===== config.mk =====
export PLATFORM = asap7
export DESIGN_NAME = dual_mode_stack
export DESIGN_NICKNAME = d
export VERILOG_FILES = /design/src/rtl/dual_mode_stack.sv
export SDC_FILE = /design/constraint.sdc
export NUM_CORES = 1
export LEC_CHECK = 0
export ABC_AREA = 1
export BUFFER_PORTS_ARGS = -buffer_cell BUFx3_ASAP7_75t_R
export CORE_MARGIN = 1
export CORE_UTILIZATION = 28
export CORNER = BC
export CTS_CLUSTER_DIAMETER = 20
export CTS_CLUSTER_SIZE = 25
export DETAILED_ROUTE_END_ITERATION = 8
export GPL_TIMING_DRIVEN = 0
export PLACE_DENSITY = 0.51
export SLEW_MARGIN = 20
export SYNTH_ARGS = -nofsm -noshare
export SYNTH_HDL_FRONTEND = slang
export SYNTH_SLANG_ARGS = --single-unit

===== constraint.sdc =====
# times in ps, capacitances in fF
create_clock -name clk -period 256 [get_ports clk]
set_input_delay 25.6 -clock clk [delete_from_list [all_inputs] [get_ports clk]]
set_output_delay 25.6 -clock clk [all_outputs]
set_load 3 [all_outputs]

===== src/rtl/dual_mode_stack.sv =====
// Parametrised LIFO/FIFO buffer with run-time mode, simultaneous push/pop and occupancy count.
// Optional sticky overflow/underflow flags are built when DMS_ERR_FLAGS_EN is defined.
module dual_mode_stack #(
  parameter int W = 8,
  parameter int D = 8,
  localparam int CW = $clog2(D + 1)
) (
  input  logic          clk,
  input  logic          rstN,
  input  logic          clr_i,
  input  logic          mode_i,
  input  logic          push_i,
  input  logic          pop_i,
  input  logic [W-1:0]  data_in_i,
  output logic [W-1:0]  data_out_o,
  output logic          out_valid_o,
  output logic [CW-1:0] count_o,
  output logic          full_o,
  output logic          empty_o,
  output logic          mode_q_o
`ifdef DMS_ERR_FLAGS_EN
  ,
  output logic          overflow_o,
  output logic          underflow_o
`endif
);

  localparam int PW = (D > 1) ? $clog2(D) : 1;

  logic [W-1:0]  mem [D];
  logic [W-1:0]  dataOut_q, dataOut_d;
  logic          outValid_q, outValid_d;
  logic [CW-1:0] count_q, count_d;
  logic          mode_q, mode_d;
  logic [PW-1:0] rdPtr_q, rdPtr_d;
  logic [PW-1:0] wrPtr_q, wrPtr_d;
  logic          isEmpty, isFull, popAcc, pushAcc;
  logic [PW-1:0] topIdx, rdAddr, wrAddr;
`ifdef DMS_ERR_FLAGS_EN
  logic          overflow_q, overflow_d;
  logic          underflow_q, underflow_d;
`endif

  function automatic logic [PW-1:0] incPtr(input logic [PW-1:0] p);
    return (p == PW'(D - 1)) ? '0 : p + PW'(1);
  endfunction

  // A pop frees a slot in the same cycle, so a full buffer still accepts push+pop.
  always_comb begin
    isEmpty = (count_q == '0);
    isFull  = (count_q == CW'(D));
    popAcc  = pop_i && !isEmpty;
    pushAcc = push_i && (!isFull || popAcc);
    topIdx  = PW'(count_q - CW'(1));
    rdAddr  = mode_q ? rdPtr_q : topIdx;
    if (isEmpty)
      wrAddr = '0;
    else if (mode_q)
      wrAddr = wrPtr_q;
    else
      wrAddr = popAcc ? topIdx : PW'(count_q);
  end

  always_comb begin
    dataOut_d  = dataOut_q;
    outValid_d = outValid_q;
    count_d    = count_q;
    mode_d     = mode_q;
    rdPtr_d    = rdPtr_q;
    wrPtr_d    = wrPtr_q;
`ifdef DMS_ERR_FLAGS_EN
    overflow_d  = overflow_q;
    underflow_d = underflow_q;
`endif
    if (clr_i) begin
      outValid_d = 1'b0;
      count_d    = '0;
      mode_d     = mode_i;
      rdPtr_d    = '0;
      wrPtr_d    = '0;
`ifdef DMS_ERR_FLAGS_EN
      overflow_d  = 1'b0;
      underflow_d = 1'b0;
`endif
    end else begin
      outValid_d = popAcc;
      if (popAcc)
        dataOut_d = mem[rdAddr];
      if (pushAcc && !popAcc)
        count_d = count_q + CW'(1);
      else if (popAcc && !pushAcc)
        count_d = count_q - CW'(1);
      // An empty buffer restarts its pointers at 0 so the first push lands in mem[0].
      if (isEmpty) begin
        mode_d  = mode_i;
        rdPtr_d = '0;
        wrPtr_d = pushAcc ? PW'(1) : '0;
      end else if (mode_q) begin
        if (pushAcc)
          wrPtr_d = incPtr(wrPtr_q);
        if (popAcc)
          rdPtr_d = incPtr(rdPtr_q);
      end
`ifdef DMS_ERR_FLAGS_EN
      overflow_d  = overflow_q | (push_i && !pushAcc);
      underflow_d = underflow_q | (pop_i && !popAcc);
`endif
    end
  end

  always_ff @(posedge clk or posedge rstN) begin
    if (rstN) begin
      dataOut_q  <= '0;
      outValid_q <= 1'b0;
      count_q    <= '0;
      mode_q     <= 1'b0;
      rdPtr_q    <= '0;
      wrPtr_q    <= '0;
`ifdef DMS_ERR_FLAGS_EN
      overflow_q  <= 1'b0;
      underflow_q <= 1'b0;
`endif
    end else begin
      dataOut_q  <= dataOut_d;
      outValid_q <= outValid_d;
      count_q    <= count_d;
      mode_q     <= mode_d;
      rdPtr_q    <= rdPtr_d;
      wrPtr_q    <= wrPtr_d;
`ifdef DMS_ERR_FLAGS_EN
      overflow_q  <= overflow_d;
      underflow_q <= underflow_d;
`endif
    end
  end

  // Storage has no reset; occupancy alone decides which entries are live.
  always_ff @(posedge clk) begin
    if (!rstN && !clr_i && pushAcc)
      mem[wrAddr] <= data_in_i;
  end

  assign data_out_o  = dataOut_q;
  assign out_valid_o = outValid_q;
  assign count_o     = count_q;
  assign full_o      = isFull;
  assign empty_o     = isEmpty;
  assign mode_q_o    = mode_q;
`ifdef DMS_ERR_FLAGS_EN
  assign overflow_o  = overflow_q;
  assign underflow_o = underflow_q;
`endif

endmodule


==> results of run 1 <==
-- repair_timing --
action | in CTS | in global routing
endpoints found under the setup margin | 69 | 55
pin swaps | 5 | 2
gates cloned | 0 | 0
resized for setup | 5 | 1
hold buffers | 2 | 1
setup buffers | 4 | 13
endpoints found under the hold margin | 1 | 1
-- cells in the final DEF (no fill, tap or decap), types with 11 or more instances in the layout --
| cell | Yosys | final |
|---|---|---|
| AND2x2 | 11 | 11 |
| AO21x1 | 14 | 14 |
| AOI21x1 | 29 | 29 |
| BUFx2 | 23 | 26 |
| BUFx3 | 8 | 47 |
| DFFASRHQNx1 | 20 | 20 |
| DFFHQNx1 | 64 | 64 |
| INVx1 | 103 | 103 |
| NAND2x1 | 90 | 89 |
| NAND3x1 | 48 | 47 |
| NOR2x1 | 39 | 39 |
| OA21x2 | 21 | 21 |
| OAI21x1 | 105 | 105 |
| TIEHIx1 | 1 | 20 |
-- logic make-up (layout without fill, tap and decap cells) --
group	Yosys count	after routing
simple gates	207	207
compound gates	172	172
buf+inv	147	204
flops	84	84
xor+xnor	8	8
other cells	1	20
-- critical path: stages, from the launching register on --
cell and delay (ps):
DFFASRHQNx1 49, INVx2 16, AND4x1 29, AOI21x1 22, NAND2x2 22, INVx1 14
NAND2x2 22, BUFx2 38, OAI21x1 11, NAND2x1 11
-- cell type report --
class / instances / area (um2)
clock inverters: 3 / 0.1895
well taps: 122 / 3.558
inverters: 108 / 4.870
plain buffers: 39 / 3.470
fillers: 1360 / 186.4
multi-input cells: 387 / 43.43
clock buffers: 13 / 1.254
repair buffers: 41 / 3.660
tie cells: 20 / 0.8748
flip-flops and latches: 84 / 26.24
-- how the worst max path moves through the flow --
stage | cells past startpoint | startpoint | slack [ps] | to
detailed placement | 10 | count_o[0]$_DFFE_PP0P_ | -16 | mem[1][2]$_DFFE_PP_
global route | 10 | count_o[1]$_DFFE_PP0P_ | -0.8 | mem[6][4]$_DFFE_PP_
global placement | 10 | count_o[0]$_DFFE_PP0P_ | -17 | mem[1][4]$_DFFE_PP_
finish | 9 | count_o[3]$_DFFE_PP0P_ | 8 | mem[7][7]$_DFFE_PP_
floorplan | 9 | count_o[3]$_DFFE_PP0P_ | 8 | mem[5][0]$_DFFE_PP_
CTS | 9 | count_o[3]$_DFFE_PP0P_ | 0.5 | mem[4][1]$_DFFE_PP_
-- through the flow --
stage          std cells  TNS, ps  hold slack (ps)
2_1_floorplan        638        0            28.52
3_3_place_gp         781   -688.2            39.82
3_5_place_dp         781   -629.5            39.68
4_1_cts              803        0           0.3346
5_1_grt              817   -1.646           0.3431
6_report             817        0            1.039
-- routing by layer --
metal,vias up,wire [um]
M1,2064,-
M3,118,756
M2,2766,796
M5,2,30
M6,0,0
M4,21,73
M7,-,0
-- state kept, by name, summed over array words and instances (netlist names) --
signal	cells
count_o	4
out_valid_o	1
mem	64
mode_q_o	1
wrPtr_q	3
rdPtr_q	3
data_out_o	8
-- power groups by stage --
stage          sequential (mW)  combinational [mW]  clock (mW)
2_1_floorplan            0.917                1.50           0
3_3_place_gp             0.923                1.75           0
3_5_place_dp             0.925                1.75           0
4_1_cts                  0.904                1.79       0.294
5_1_grt                  0.910                1.93       0.308
6_report                 0.901                1.83       0.287
==> metrics.yaml, run 1 <==
busiest_layer: "M2"
area_delta_synth_final_pct: 12.52
grt_pass1_wl_um: 2551
place_area_um2: 84.04
synth_top_area_share_pct: 23.98
ys_seq_elements: 84
dp_hpwl_um: 1231
synth_commonest_cells: "OAI21x1 (105), INVx1 (103), NAND2x1 (90), DFFHQNx1 (64), NAND3x1 (48)"
yosys.cell_types.count: 31
cts_buffers: 9
combPwrFrac_pct: 60.7
grt_max_degree: 21
post_drt_wl_per_cell_um: 2.028
r2r_end: "mem[7][7]$_DFFE_PP_"
htreeDepth: 3
drt_pass1_iterations: 3
ys_top_cells_by_area: "DFFHQNx1 (24%), OAI21x1 (16%), NAND2x1 (10%)"
gp_congestion: 0.5424
post-place-ws_ps: -16.07
yosysMostFrequentCell: "OAI21x1"
power_switching_share_pct: 47.33
clkTransAtPathRegs_ps: 20
synth_sequential_area_ratio_pct: 33.73
worst-setup-path-type: "reg2reg"
min_period_ps: 248.0
die_area_um2: 348.6
grt_pass1_vias: 4556
m2_usage_pct: 15.79
finalInstanceArea_um2: 87.55
syn_avg_cell_area_um2: 0.1257
hold_viol: 0
worst-slew-pin-transition_ps: 119.0
rr_startpoint: "count_o[3]$_DFFE_PP0P_"
clock_latency_ps: 49
synth_top_area_cell: "DFFHQNx1"
drtIter0Drc: 62
synth_ff_type: "DFFHQNx1"
p_leak_nw: 50.68
max_clock_freq_ghz: 4.032
ir_drop_v: 0.01235
status: "complete, no violations"
synth_xor_area_share_pct: 1.649
numClockSinks: 84
rows: 61
fin_ws_ps: 8.000
finalSetupViolCount: 0
use_m3_pct: 11.11
yosys.area_share.simple_pct: 28.99
drc: 0
rsz0062_at_grt: "true"
slew_violations: 0
start_util_pct: 28.41
die_h_um: 18.67
power_mw: 3.021
fin_util_pct: 31.96
p_switching_mw: 1.430
gr-total-overflow: 0
drv_cap: 0
synthesis.area_um2: 77.81
die_width_um: 18.67
slew_headroom_pct: 62.82
grtUsagem4_pct: 1.189
core_um2: 273.9
start_kind: "flip-flop"
hold_path_depth: 3
synth_fa_ha_area_share_pct: 0
synth_comb_area_leader: "simple AND/OR/NAND/NOR gates"
synth_compound_area_share_pct: 24.94
fin_skew_ps: 3.612
track_usage_pct: 6.045
hold_end: "mem[4][6]$_DFFE_PP_"
end_kind: "flip-flop"
diodes: 0
drive_gt1_share_pct: 22.59
pin_count: 30
netlist_instances: 619
vias_per_cell: 6.084
critical_path_arrival_ps: 289
intPower_mw: 1.591
cts_buffer_depth: 2
portBuffers: 21
min_from: "data_in_i[6]"
cts-root-buf: "BUFx4"
wirelength_um: 1657
worst_hold_path_type: "in2reg"
num_vias: 4971
rr_worst_depth: 9
fin_nets: 704
crit_fanout: 10
pwr-share-seq_pct: 29.8
p_clk_share_pct: 9.5
cts_tree: "done"
cp.required_ps: 297
ant_nets: 0
layout_worst_path_cycle_share_pct: 96.88
synth-async-reset-ratio_pct: 23.81
synth-warning-count: 1
worst-r2r-setup-slack_ps: 8
powerDensity_nw_per_um2: 34500
No activity file was read; power rests on OpenSTA's default activity.
==> inputs of run 2 (changes only) <==
--- a/config.mk
+++ b/config.mk
@@ -8,13 +8,14 @@
 export ABC_AREA = 1
 export BUFFER_PORTS_ARGS = -buffer_cell BUFx3_ASAP7_75t_R
 export CORE_MARGIN = 1
-export CORE_UTILIZATION = 28
+export CORE_UTILIZATION = 50
 export CORNER = BC
+export CTS_BUF_LIST = BUFx8_ASAP7_75t_R
 export CTS_CLUSTER_DIAMETER = 20
 export CTS_CLUSTER_SIZE = 25
 export DETAILED_ROUTE_END_ITERATION = 8
 export GPL_TIMING_DRIVEN = 0
-export PLACE_DENSITY = 0.51
+export PLACE_DENSITY = 0.75
 export SLEW_MARGIN = 20
 export SYNTH_ARGS = -nofsm -noshare
 export SYNTH_HDL_FRONTEND = slang
==> run 2 against run 1 <==
Against the previous run:
- via count rose by 2.1%
- final cell count decreased by 4.9%
- sequential share of layout area grew 0.18 points
- setup slack got worse by 1.6 ps
- routed wire length shrank 12%
- clock skew down 0.47 ps
- critical path depth up 1
- die area shrank 40%
- critical endpoint is now mem[3][6]$_DFFE_PP_
- largest power group unchanged
==> metrics.yaml, run 2 (synthesis results as in run 1) <==
status: "complete, no violations"
area_delta_synth_final_pct: 11.86
htreeDepth: 3
drc: 0
crit_chain: "BUFx4f, XNOR2x2, OAI21x1, INVx1, AOI21x1, NOR2x1, NAND2x2, BUFx3, OAI21x1, OAI21x1"
crit_fanout: 10
grt_pass1_vias: 4795
cp.required_ps: 287
start_util_pct: 51.56
fin_nets: 696
drtIter0Drc: 88
largest-register: "mem"
post-place-ws_ps: -11.84
ant_nets: 0
m2_usage_pct: 21.63
core_um2: 150.9
place_area_um2: 83.11
dp_hpwl_um: 1118
fin_ws_ps: 6.385
layout_commonest_cell: "OAI21x1"
clkTransAtPathRegs_ps: 13
use_m3_pct: 17.81
cp_common_cell: "OAI21x1"
grt_pass1_wl_um: 2374
cts-root-buf: "BUFx8"
drt_pass1_iterations: 4
ir_drop_v: 0.006834
worst-setup-path-type: "reg2reg"
critical_path_arrival_ps: 281
min_period_ps: 249.6
start_kind: "flip-flop"
max_clock_freq_ghz: 4.006
track_usage_pct: 9.002
clock_latency_ps: 43
grtUsagem4_pct: 2.301
finalSetupViolCount: 0
drive_gt1_share_pct: 21.98
critPathMaxStageDelay_ps: 41
worst-slew-pin-transition_ps: 122.4
wirelength_um: 1462
grt_max_degree: 21
worst_hold_path_type: "in2reg"
slew_headroom_pct: 61.76
slew_violations: 0
power_mw: 3.115
fin_skew_ps: 3.144
rsz0062_at_grt: "true"
hold_ws_ps: 8.324
path_delay_family: "buffers and inverters"
vias_per_cell: 6.530
cts_tree: "done"
numClockSinks: 84
pin_count: 30
gr-total-overflow: 0
busiest_layer: "M2"
cts_buffer_depth: 2
finalInstanceArea_um2: 87.04
hold_viol: 0
die_h_um: 14.48
end_kind: "flip-flop"
die_width_um: 14.48
die_area_um2: 209.5
portBuffers: 21
layout_common_cells: "OAI21x1 (105), INVx1 (102), NAND2x1 (89), DFFHQNx1 (64), NAND3x1 (46)"
drv_cap: 0
largest_reg_flops: 64
post_drt_wl_per_cell_um: 1.882
cpMaxStageDelayCell: "DFFASRHQNx1"
worst-path-buf-inv: 3
fin_util_pct: 57.68
layout_worst_path_cycle_share_pct: 97.51
cts_buffers: 9
p_leak_nw: 51.14
num_vias: 5074
powerDensity_nw_per_um2: 35790
rows: 45
gp_congestion: 0.5828
diodes: 0
## run 2: routing by layer
layer / wire, um / up-vias
M1: - / 2046
M2: 617 / 2829
M3: 725 / 175
M4: 94 / 24
M5: 25 / 0
M6: 0 / 0
M7: 0 / -
## run 2: timing repair
action                                  in CTS  in global routing
hold buffers                                 1                  0
cloned                                       0                  0
pin swaps                                    5                  5
gates resized for setup                      3                  8
hold endpoints to repair                     1                  0
setup buffers                                5                  7
endpoints found under the setup margin      59                 52
## run 2: where the power goes
group | internal, mW | switching [mW] | total (mW)
Clock | 0.206 | 0.192 | 0.398
Sequential | 0.815 | 0.0923 | 0.908
Combinational | 0.650 | 1.16 | 1.81
Total | 1.67 | 1.44 | 3.11
## run 2: layout make-up
type	count	area, um2
Timing Repair Buffer	34	3.018
Tap cell	90	2.624
Fill cell	759	63.86
Inverter	108	4.870
Clock inverter	5	0.4374
Buffer	38	3.485
Clock buffer	11	1.925
Sequential cell	84	26.24
Tie cell	20	0.8748
Multi-Input combinational cell	387	43.57
## run 2: worst reg2reg max path: cells and delay by family, from the launching register on
kind / cells / stage delay, ps
DFF: 1 / 41
xor gates and xnor gates: 1 / 32
AOI/OAI and AO/OA: 4 / 60
buffers and inverters: 3 / 64
and+or+nand+nor: 2 / 41
## run 2: final timing paths
check | startpoint | to | slack [ps] | depth (start not counted)
min reg2reg | mem[5][6]$_DFFE_PP_ | mem[5][6]$_DFFE_PP_ | 42 | 3
max | count_o[0]$_DFFE_PP0P_ | mem[3][6]$_DFFE_PP_ | 6 | 10
min in group asynchronous | rstN | wrPtr_q[1]$_DFFE_PP0P_ | 14 | 2
min | mode_i | mode_q_o$_DFFE_PP0P_ | 8 | 3
max in group asynchronous | rstN | data_out_o[1]$_DFFE_PP0P_ | 222 | 2
max reg2reg | count_o[0]$_DFFE_PP0P_ | mem[3][6]$_DFFE_PP_ | 6 | 10
## run 2: per-stage QoR
stage,instances,setup TNS (ps)
floorplan,638,0
global placement,749,-297.8
detailed placement,749,-444.1
CTS,771,0
global route,777,-4.509
finish,777,0
==> inputs of run 3 (changes only) <==
--- a/config.mk
+++ b/config.mk
@@ -6,7 +6,6 @@
 export NUM_CORES = 1
 export LEC_CHECK = 0
 export ABC_AREA = 1
-export BUFFER_PORTS_ARGS = -buffer_cell BUFx3_ASAP7_75t_R
 export CORE_MARGIN = 1
 export CORE_UTILIZATION = 50
 export CORNER = BC
@@ -14,8 +13,9 @@
 export CTS_CLUSTER_DIAMETER = 20
 export CTS_CLUSTER_SIZE = 25
 export DETAILED_ROUTE_END_ITERATION = 8
+export DONT_BUFFER_PORTS = 1
 export GPL_TIMING_DRIVEN = 0
-export PLACE_DENSITY = 0.75
+export PLACE_DENSITY = 0.74
 export SLEW_MARGIN = 20
 export SYNTH_ARGS = -nofsm -noshare
 export SYNTH_HDL_FRONTEND = slang
==> run 3 against run 2 <==
Against the previous run:
- flip-flop and latch count unchanged
- utilization grew 0.40 points
- setup slack worse by 1.2 ps
- register-to-register slack is essentially flat
- combinational power about the same
- cell area grew 0.69%
- critical path type unchanged
- largest cell class unchanged
- largest power group unchanged
==> metrics.yaml, run 3 (synthesis results as in run 1) <==
intPower_mw: 1.646
htreeDepth: 3
die_width_um: 14.48
gr-total-overflow: 0
start_util_pct: 51.56
cts_tree: "done"
diodes: 0
post_drt_wl_per_cell_um: 1.937
rsz0062_at_grt: "true"
power_mw: 3.099
slew_violations: 0
die_area_um2: 209.5
ant_nets: 0
p_leak_nw: 52.81
fin_util_pct: 58.08
status: "complete, no violations"
area_delta_synth_final_pct: 12.63
p_clk_share_pct: 12.2
combPwrFrac_pct: 58.5
worst-slew-pin-transition_ps: 117.3
clkTransAtPathRegs_ps: 13
track_usage_pct: 9.088
num_vias: 5208
drt_pass1_iterations: 3
ir_drop_v: 0.007565
pin_count: 30
critPathMaxStageDelay_ps: 41
worst_hold_path_type: "in2reg"
rows: 45
crit_chain: "BUFx4f, NAND2x2, NOR2x2, INVx4, OA21x2, AND2x4, NOR2x2, INVx4, BUFx6f, OAI21x1, OAI21x1"
worst-path-buf-inv: 4
drive_gt1_share_pct: 22.54
drt-m2-wl_um: 619
cts-root-buf: "BUFx8"
final.setup.tns_ps: 0
start_kind: "flip-flop"
layout_commonest_cell: "OAI21x1"
end_kind: "flip-flop"
worst-setup-path-type: "reg2reg"
cts_buffer_depth: 2
clock_latency_ps: 41
grt_pass1_vias: 4729
core_um2: 150.9
path_delay_family: "simple AND/OR/NAND/NOR gates"
p_switching_mw: 1.453
drc: 0
critical_path_arrival_ps: 282
layout_common_cells: "OAI21x1 (105), INVx1 (103), NAND2x1 (88), DFFHQNx1 (64), NAND3x1 (46)"
min_period_ps: 250.8
numClockSinks: 84
grt_pass1_wl_um: 2381
fin_skew_ps: 2.610
largest_reg_flops: 64
pwr-share-seq_pct: 29.3
layout_worst_path_cycle_share_pct: 97.97
die_h_um: 14.48
slew_headroom_pct: 63.35
vias_per_cell: 6.660
wirelength_um: 1515
grt_max_degree: 21
finalSetupViolCount: 0
powerDensity_nw_per_um2: 35360
drv_cap: 0
dr_wl_m4_um: 122
hold_viol: 0
portBuffers: 0
power_switching_share_pct: 46.88
crit_fanout: 10
cp.required_ps: 287
cts_buffers: 9
largest-register: "mem"
max_clock_freq_ghz: 3.987
gp_congestion: 0.5908
dp_hpwl_um: 1112
drtIter0Drc: 67
fin_nets: 701
routed-wl-m3_um: 739
cpMaxStageDelayCell: "DFFASRHQNx1"
==> run 3: final timing paths <==
path                                        start                endpoint  slack (ps)  depth (start not counted)
setup / recovery           count_o[1]$_DFFE_PP0P_     mem[2][0]$_DFFE_PP_           5                         11
hold / removal                             push_i  count_o[1]$_DFFE_PP0P_           6                          3
setup reg to reg           count_o[1]$_DFFE_PP0P_     mem[2][0]$_DFFE_PP_           5                         11
hold reg to reg               mem[3][2]$_DFFE_PP_     mem[3][2]$_DFFE_PP_          42                          3
max in group asynchronous                    rstN  count_o[3]$_DFFE_PP0P_         225                          2
min in group asynchronous                    rstN    mode_q_o$_DFFE_PP0P_          12                          2
==> run 3: metal layers <==
| layer | vias up | global-route usage, % | part of all wire (%) |
|---|---|---|---|
| M1 | 2057 | - | - |
| M2 | 2903 | 22.46 | 41 |
| M3 | 223 | 17.48 | 49 |
| M4 | 25 | 1.773 | 8.1 |
| M5 | 0 | 2.593 | 2.2 |
| M6 | 0 | 0 | 0 |
| M7 | - | 0 | 0 |
==> run 3: final cells by class <==
class                           instances  area [um2]
Buffer                                 39       3.791
Clock buffer                           10       1.750
Clock inverter                          6      0.4666
Fill cell                             771       63.26
Inverter                              108       4.870
Multi-Input combinational cell        388       43.73
Sequential cell                        84       26.24
Tap cell                               90       2.624
Tie cell                               20      0.8748
Timing Repair Buffer                   37       3.295
==> run 3: what timing repair did <==
item / CTS / global route
hold endpoints to repair: 25 / 0
setup buffers: 8 / 25
setup endpoints to repair: 69 / 69
gates cloned: 1 / 0
hold buffers: 4 / 0
pin swaps: 5 / 11
resized for setup: 14 / 4
==> run 3: worst min-delay path, delay by kind of cell <==
family,cells,cell delay [ps]
compound gates,2,22
simple gates,1,12
==> run 3: stage by stage <==
step                setup WS [ps]  instances  instance area (um2)  hold slack (ps)
floorplan                   7.525        638                78.64            28.52
global placement           -12.21        728                81.27            28.86
detailed placement         -15.79        728                81.27            29.25
CTS                        0.5307        757                85.10            4.488
global route               -1.373        782                87.64            4.882
finish                      5.202        782                87.64            6.395
==> run 3: power by group through the flow <==
stage / sequential (mW) / clock, mW / combinational, mW
finish: 0.908 / 0.378 / 1.81
global route: 0.918 / 0.398 / 1.89
CTS: 0.909 / 0.381 / 1.71
detailed placement: 0.925 / 0 / 1.66
global placement: 0.924 / 0 / 1.64
floorplan: 0.917 / 0 / 1.50
